==> config.mk <==
export PLATFORM = ihp-sg13g2
export DESIGN_NAME = alu_md_unit
export DESIGN_NICKNAME = d
export VERILOG_FILES = /design/src/rtl/alu_md_unit.sv
export SDC_FILE = /design/constraint.sdc
export NUM_CORES = 2
export LEC_CHECK = 0
export BUFFER_PORTS_ARGS = -buffer_cell sg13g2_buf_2
export CAP_MARGIN = 0
export CORE_ASPECT_RATIO = 2
export CORE_MARGIN = 20
export CORE_UTILIZATION = 60
export CTS_BUF_LIST = sg13g2_buf_16
export CTS_CLUSTER_SIZE = 6
export DETAILED_ROUTE_END_ITERATION = 8
export PLACE_DENSITY = 0.81
export SETUP_SLACK_MARGIN = 0.3
export SLEW_MARGIN = 40
export SYNTH_ARGS = -nofsm -noshare
export SYNTH_HDL_FRONTEND = slang
export SYNTH_SLANG_ARGS = --single-unit
==> constraint.sdc <==
create_clock -name clk -period 3.8 [get_ports clk]
set_input_delay 0.38 -clock clk [delete_from_list [all_inputs] [get_ports clk]]
set_output_delay 0.38 -clock clk [all_outputs]
set_load 0.02 [all_outputs]
==> src/rtl/alu_md_unit.sv <==
`default_nettype none
// ============================================================================
//  Module   : alu_md_unit
//  Purpose  : Registered EX-stage ALU with an iterative radix-2 multiply /
//             divide engine and architectural HI/LO registers.
//  Revision : 1.0 - initial release
// ============================================================================
module alu_md_unit #(
   parameter int WIDTH = 32,
   parameter int SHW   = $clog2(WIDTH)
) (
   input  logic             clk,
   input  logic             rst_n,
   input  logic             in_valid,
   output logic             in_ready,
   input  logic [4:0]       op,
   input  logic [WIDTH-1:0] src_a,
   input  logic [WIDTH-1:0] src_b,
   input  logic [SHW-1:0]   shamt,
   output logic             out_valid,
   output logic [WIDTH-1:0] result,
   output logic             ovf,
   output logic [WIDTH-1:0] hi,
   output logic [WIDTH-1:0] lo
);

   localparam logic [4:0] OP_AND  = 5'h00, OP_OR   = 5'h01, OP_ADD  = 5'h02,
                          OP_ADDU = 5'h03, OP_SUBU = 5'h04, OP_XOR  = 5'h05,
                          OP_SUB  = 5'h06, OP_SLT  = 5'h07, OP_SLL  = 5'h08,
                          OP_SRL  = 5'h09, OP_ANDI = 5'h0A, OP_ORI  = 5'h0B,
                          OP_NOR  = 5'h0C, OP_SRA  = 5'h0D, OP_SLTU = 5'h0E,
                          OP_MULT = 5'h10, OP_DIV  = 5'h12,
                          OP_MFHI = 5'h14, OP_MFLO = 5'h15, OP_MTHI = 5'h16,
                          OP_MTLO = 5'h17;

   localparam logic [1:0] S_IDLE = 2'd0, S_MUL = 2'd1, S_DIV = 2'd2, S_DONE = 2'd3;
   localparam logic [SHW-1:0] LAST = SHW'(WIDTH - 1);

   logic [1:0]       state, state_nx;
   logic [SHW-1:0]   count;
   logic [WIDTH-1:0] acc_hi, acc_lo, opnd;
   logic             neg_lo, neg_hi;

   logic             accept, is_md, is_sgn, busy, last;
   logic [WIDTH-1:0] mag_a, mag_b, sum, diff, alu_res;
   logic             alu_ovf;

   logic [WIDTH:0]     mul_sum, div_shift, div_diff;
   logic [WIDTH-1:0]   mul_hi_nx, mul_lo_nx, div_hi_nx, div_lo_nx;
   logic [2*WIDTH-1:0] mul_full, mul_fix;
   logic [WIDTH-1:0]   q_fix, r_fix;

   assign accept = in_valid && in_ready;
   assign is_md  = (op[4:2] == 3'b100);
   assign is_sgn = (op == OP_MULT) || (op == OP_DIV);
   assign mag_a  = (is_sgn && src_a[WIDTH-1]) ? -src_a : src_a;
   assign mag_b  = (is_sgn && src_b[WIDTH-1]) ? -src_b : src_b;
   assign busy   = (state == S_MUL) || (state == S_DIV);
   assign last   = (count == LAST);

   // State register
   always_ff @(posedge clk or negedge rst_n) begin
      if (!rst_n) state <= S_IDLE;
      else        state <= state_nx;
   end

   // Next-state: a mul/div can be taken from IDLE or the DONE cycle
   always_comb begin
      state_nx = state;
      case (state)
         S_IDLE, S_DONE: begin
            if (accept && is_md) state_nx = op[1] ? S_DIV : S_MUL;
            else                 state_nx = S_IDLE;
         end
         S_MUL, S_DIV: if (last) state_nx = S_DONE;
         default:      state_nx = S_IDLE;
      endcase
   end

   // FSM outputs: stall upstream only while the engine iterates
   always_comb begin
      in_ready = !((state == S_MUL) || (state == S_DIV));
   end

   // Single-cycle ALU results and signed overflow
   always_comb begin
      sum     = src_a + src_b;
      diff    = src_a - src_b;
      alu_res = '0;
      alu_ovf = 1'b0;
      case (op)
         OP_AND, OP_ANDI: alu_res = src_a & src_b;
         OP_OR, OP_ORI:   alu_res = src_a | src_b;
         OP_XOR:          alu_res = src_a ^ src_b;
         OP_NOR:          alu_res = ~(src_a | src_b);
         OP_ADD: begin
            alu_res = sum;
            alu_ovf = (src_a[WIDTH-1] == src_b[WIDTH-1]) && (sum[WIDTH-1] != src_a[WIDTH-1]);
         end
         OP_ADDU:         alu_res = sum;
         OP_SUB: begin
            alu_res = diff;
            alu_ovf = (src_a[WIDTH-1] != src_b[WIDTH-1]) && (diff[WIDTH-1] != src_a[WIDTH-1]);
         end
         OP_SUBU:         alu_res = diff;
         OP_SLT:          alu_res = {{(WIDTH-1){1'b0}}, $signed(src_a) < $signed(src_b)};
         OP_SLTU:         alu_res = {{(WIDTH-1){1'b0}}, src_a < src_b};
         OP_SLL:          alu_res = src_b << shamt;
         OP_SRL:          alu_res = src_b >> shamt;
         OP_SRA:          alu_res = $signed(src_b) >>> shamt;
         OP_MFHI:         alu_res = hi;
         OP_MFLO:         alu_res = lo;
         default:         alu_res = '0;
      endcase
   end

   // One radix-2 step of shift-add multiply / restoring divide, plus sign fix
   always_comb begin
      mul_sum   = {1'b0, acc_hi} + (acc_lo[0] ? {1'b0, opnd} : '0);
      mul_hi_nx = mul_sum[WIDTH:1];
      mul_lo_nx = {mul_sum[0], acc_lo[WIDTH-1:1]};
      div_shift = {acc_hi, acc_lo[WIDTH-1]};
      div_diff  = div_shift - {1'b0, opnd};
      div_hi_nx = div_diff[WIDTH] ? div_shift[WIDTH-1:0] : div_diff[WIDTH-1:0];
      div_lo_nx = {acc_lo[WIDTH-2:0], ~div_diff[WIDTH]};
      mul_full  = {mul_hi_nx, mul_lo_nx};
      mul_fix   = neg_lo ? -mul_full : mul_full;
      q_fix     = neg_lo ? -div_lo_nx : div_lo_nx;
      r_fix     = neg_hi ? -div_hi_nx : div_hi_nx;
   end

   // Datapath: operand load, iteration, HI/LO and registered result
   always_ff @(posedge clk or negedge rst_n) begin
      if (!rst_n) begin
         count     <= '0;
         acc_hi    <= '0;
         acc_lo    <= '0;
         opnd      <= '0;
         neg_lo    <= 1'b0;
         neg_hi    <= 1'b0;
         out_valid <= 1'b0;
         result    <= '0;
         ovf       <= 1'b0;
         hi        <= '0;
         lo        <= '0;
      end else begin
         out_valid <= 1'b0;
         if (accept) begin
            if (is_md) begin
               count  <= '0;
               acc_hi <= '0;
               acc_lo <= op[1] ? mag_a : mag_b;
               opnd   <= op[1] ? mag_b : mag_a;
               // Divide by zero keeps the quotient at all ones; remainder
               // sign fix then restores the original dividend.
               neg_lo <= is_sgn && (src_a[WIDTH-1] ^ src_b[WIDTH-1]) &&
                         !(op[1] && (src_b == '0));
               neg_hi <= is_sgn && (op[1] ? src_a[WIDTH-1] : (src_a[WIDTH-1] ^ src_b[WIDTH-1]));
            end else begin
               result    <= alu_res;
               ovf       <= alu_ovf;
               out_valid <= 1'b1;
               if (op == OP_MTHI) hi <= src_a;
               if (op == OP_MTLO) lo <= src_a;
            end
         end
         if (busy) begin
            count <= count + SHW'(1);
            if (state == S_MUL) begin
               acc_hi <= mul_hi_nx;
               acc_lo <= mul_lo_nx;
            end else begin
               acc_hi <= div_hi_nx;
               acc_lo <= div_lo_nx;
            end
            if (last) begin
               out_valid <= 1'b1;
               ovf       <= 1'b0;
               if (state == S_MUL) begin
                  hi     <= mul_fix[2*WIDTH-1:WIDTH];
                  lo     <= mul_fix[WIDTH-1:0];
                  result <= mul_fix[WIDTH-1:0];
               end else begin
                  hi     <= r_fix;
                  lo     <= q_fix;
                  result <= q_fix;
               end
            end
         end
      end
   end

endmodule
`default_nettype wire

==> impl_metrics.toml <==
[power_and_ir_drop]
power_mw = 19.2
powerDensity_nw_per_um2 = 333
p_leak_nw = 2220
vdd_drop_max_mv = 14.9

[die]
fp.dieW_um = 253
core_area_sq_um = 89000
n_tap_cell = 0
num_rows = 111
ioPinCount = 176
die_area_sq_um = 118000
dieHeight_um = 466
initial_core_util_pct = 61.0

[grt]
antenna_found_initial = 0
grt_pass1_wl_um = 242000
grt_max_degree = 9
grt-ovfl-total = 0
grt.total_usage_pct = 18.0
grt_pass1_vias = 31945

[timing]
setup_tns_ns = 0
worst_pin_slew_ns = 0.740
rsz0062_at_grt = "no"
slew_viol_final = 0
final.period_utilization_pct = 90.2
hold_viol = 0
slew_headroom_pct = 70.5
fin_skew_ns = 0.0109
drv_fanout = 0
fmax_ghz = 0.292
setup-violations-final = 0
period_needed_ns = 3.43

[logic_synthesis]
synth.distinct_cells = 44
syn-cell-area_sq_um = 54300
synth_cells = 4754
synthTopCellsByArea = "dfrbpq_1 (18%), o21ai_1 (8.9%), nand2_1 (8.3%)"
avgSynthCellArea_sq_um = 11.4
syn_nets = 4831
ys_seq_area_share_pct = 18.3
ys_warn_count = 1
synth_top_area_share_pct = 18.3
synth_seq_cells = 203
synth_area_leader_cell = "dfrbpq_1"

[routing]
drt-total-wl_um = 168000
drt.antenna.violating_nets = 0
detail_route.wl_per_cell_um = 33.4
drcViolationCount = 0
dr.first_iter.drc_count = 4759
wl_metal4_um = 40800
metal2Wirelength_um = 72500
metal3_length_um = 53900
vias_per_cell = 7.53
dr.pass1.iters = 5
dr_total_vias = 37838

[finish]
areaGrowthSynthToFinish_pct = 6.14
diodes = 0
final_nets = 5100
drive_gt1_share_pct = 6.94
post-route-util_pct = 64.8

[place]
dp_hpwl_um = 139000
gp_congestion = 0.627
io_buffers = 175

[clock_tree]
numCtsBuffers = 43
cts_root_buf = "buf_16"
clockBufferDepth = 3
clock-sinks = 203
clk_pin_slew_ns = 0.03
clkLatencyLatePin_ns = 0.28
holdBufCountCts = 0
cts_tree = "built"
cts_htree_levels = 3

[worst_setup_path]
crit_path_cell_trace = "buf_2 > buf_1 > nor2_1 > a221oi_1 > a22oi_1 > a21o_1 > a22oi_1 > nor4_1 > nor4_1 > buf_1 > nor3_1 > nor2_1 > a21oi_1 > a221oi_1 > a21o_1 > o21ai_1 > nor2_1 > mux2_1 > o21ai_1 > nand4_1"
end_kind = "register"
worstPathRequired_ns = 3.94
critPathMaxFanout = 8
crit_top_cell = "nor2_1"
max_stage_delay_ns = 0.33
crit_slowest_cell = "nor4_1"
critPathArrivalTime_ns = 3.57
path_class = "input port to register"
start_kind = "input port"

[hold_path]
min_path_type = "register to register"

[flow_run]
maxCapViolCount = 0

[status]
status = "complete, no violations"
==> cells by family (layout without fill, tap and decap cells) <==
group	Yosys count	in the layout	synth area share (%)
DFF	203	203	18.3
xor gates and xnor gates	353	353	9.43
and+or+nand+nor	1953	1953	30.2
buffers and inverters	774	1048	12.1
AOI/OAI and AO/OA	1299	1299	24.2
muxes	172	172	5.82
==> state kept, by name, summed over array words and instances (netlist names) <==
name and cells:
acc_hi 32, ovf 1, lo 32, opnd 32, state 2, out_valid 1, result 32, neg_lo 1
acc_lo 32, count 5, hi 32, neg_hi 1
==> layout make-up <==
type	count	area, sq um
clock buffers	49	2220
clock inverters	1	5.44
fillers	4964	31400
inverters	140	791
multi-input cells	3777	38000
flip-flops and latches	203	9970
repair buffers	858	6710
==> routing by layer <==
layer	track usage [%]	part of all wire [%]	up-vias
Metal1	-	-	16940
Metal2	48.0	43	17015
Metal3	19.6	32	3752
Metal5	0	0.30	-
Metal4	8.81	24	131
==> power by group <==
part / internal (mW) / switching (mW)
logic: 4.43 / 7.02
registers: 4.22 / 0.821
clock network: 1.87 / 0.836
total: 10.5 / 8.68
==> critical path: cells and delay by family <==
kind                   cells  cell delay, ns
AOI/OAI and AO/OA          9            1.43
muxes                      1            0.15
buffers and inverters      3            0.42
and+or+nand+nor            7            1.18
==> what timing repair did <==
item	CTS	global route
gates resized for setup	9	57
setup endpoints to repair	12	51
pin swaps	11	50
setup buffers	9	73
==> synthesized netlist by cell type (all sizes together) <==
master       instances
a21o                98
a21oi              404
a221oi             141
a22oi              124
and2                76
and3                36
and4                12
buf                633
dfrbpq             203
dlygate4sd2          1
inv                140
mux2               170
mux4                 2
nand2              623
nand2b              68
nand3              127
nand3b              20
nand4               57
nor2               545
nor2b               80
nor3               179
nor4                44
o21ai              532
or2                 41
or3                 26
or4                 19
xnor2              247
xor2               106
==> per-stage QoR <==
| stage | area [sq um] | worst slack [ns] | hold slack (ns) | instances |
|---|---|---|---|---|
| after floorplan | 54300 | 0.340 | 0.268 | 4754 |
| after global placement | 54600 | 0.154 | 0.284 | 4896 |
| after detailed placement | 54600 | 0.0754 | 0.291 | 4896 |
| after CTS | 56900 | 0.283 | 0.271 | 4955 |
| after global routing | 57700 | 0.154 | 0.269 | 5028 |
| final | 57700 | 0.374 | 0.302 | 5028 |
==> cells in the final DEF, fill, tap and decap left out, types with 127 or more instances in the layout <==
master / count
buf_1: 641
nand2_1: 612
nor2_1: 540
o21ai_1: 532
a21oi_1: 395
xnor2_1: 247
buf_2: 206
dfrbpq_1: 190
nor3_1: 171
mux2_1: 169
a221oi_1: 141
inv_1: 133
nand3_1: 127
==> worst paths after layout <==
check,start,endpoint,slack (ns),cells after the start
max,src_a[1],ovf,0.37,20
max reg2reg,opnd[1],hi[25],0.38,22
min in group asynchronous,rst_n,opnd[23],0.59,2
min reg2reg,count[3],count[3],0.30,1
min,count[3],count[3],0.30,1
max in group asynchronous,rst_n,result[22],2.21,5
Note: power is estimated with default switching activity, not from simulation.
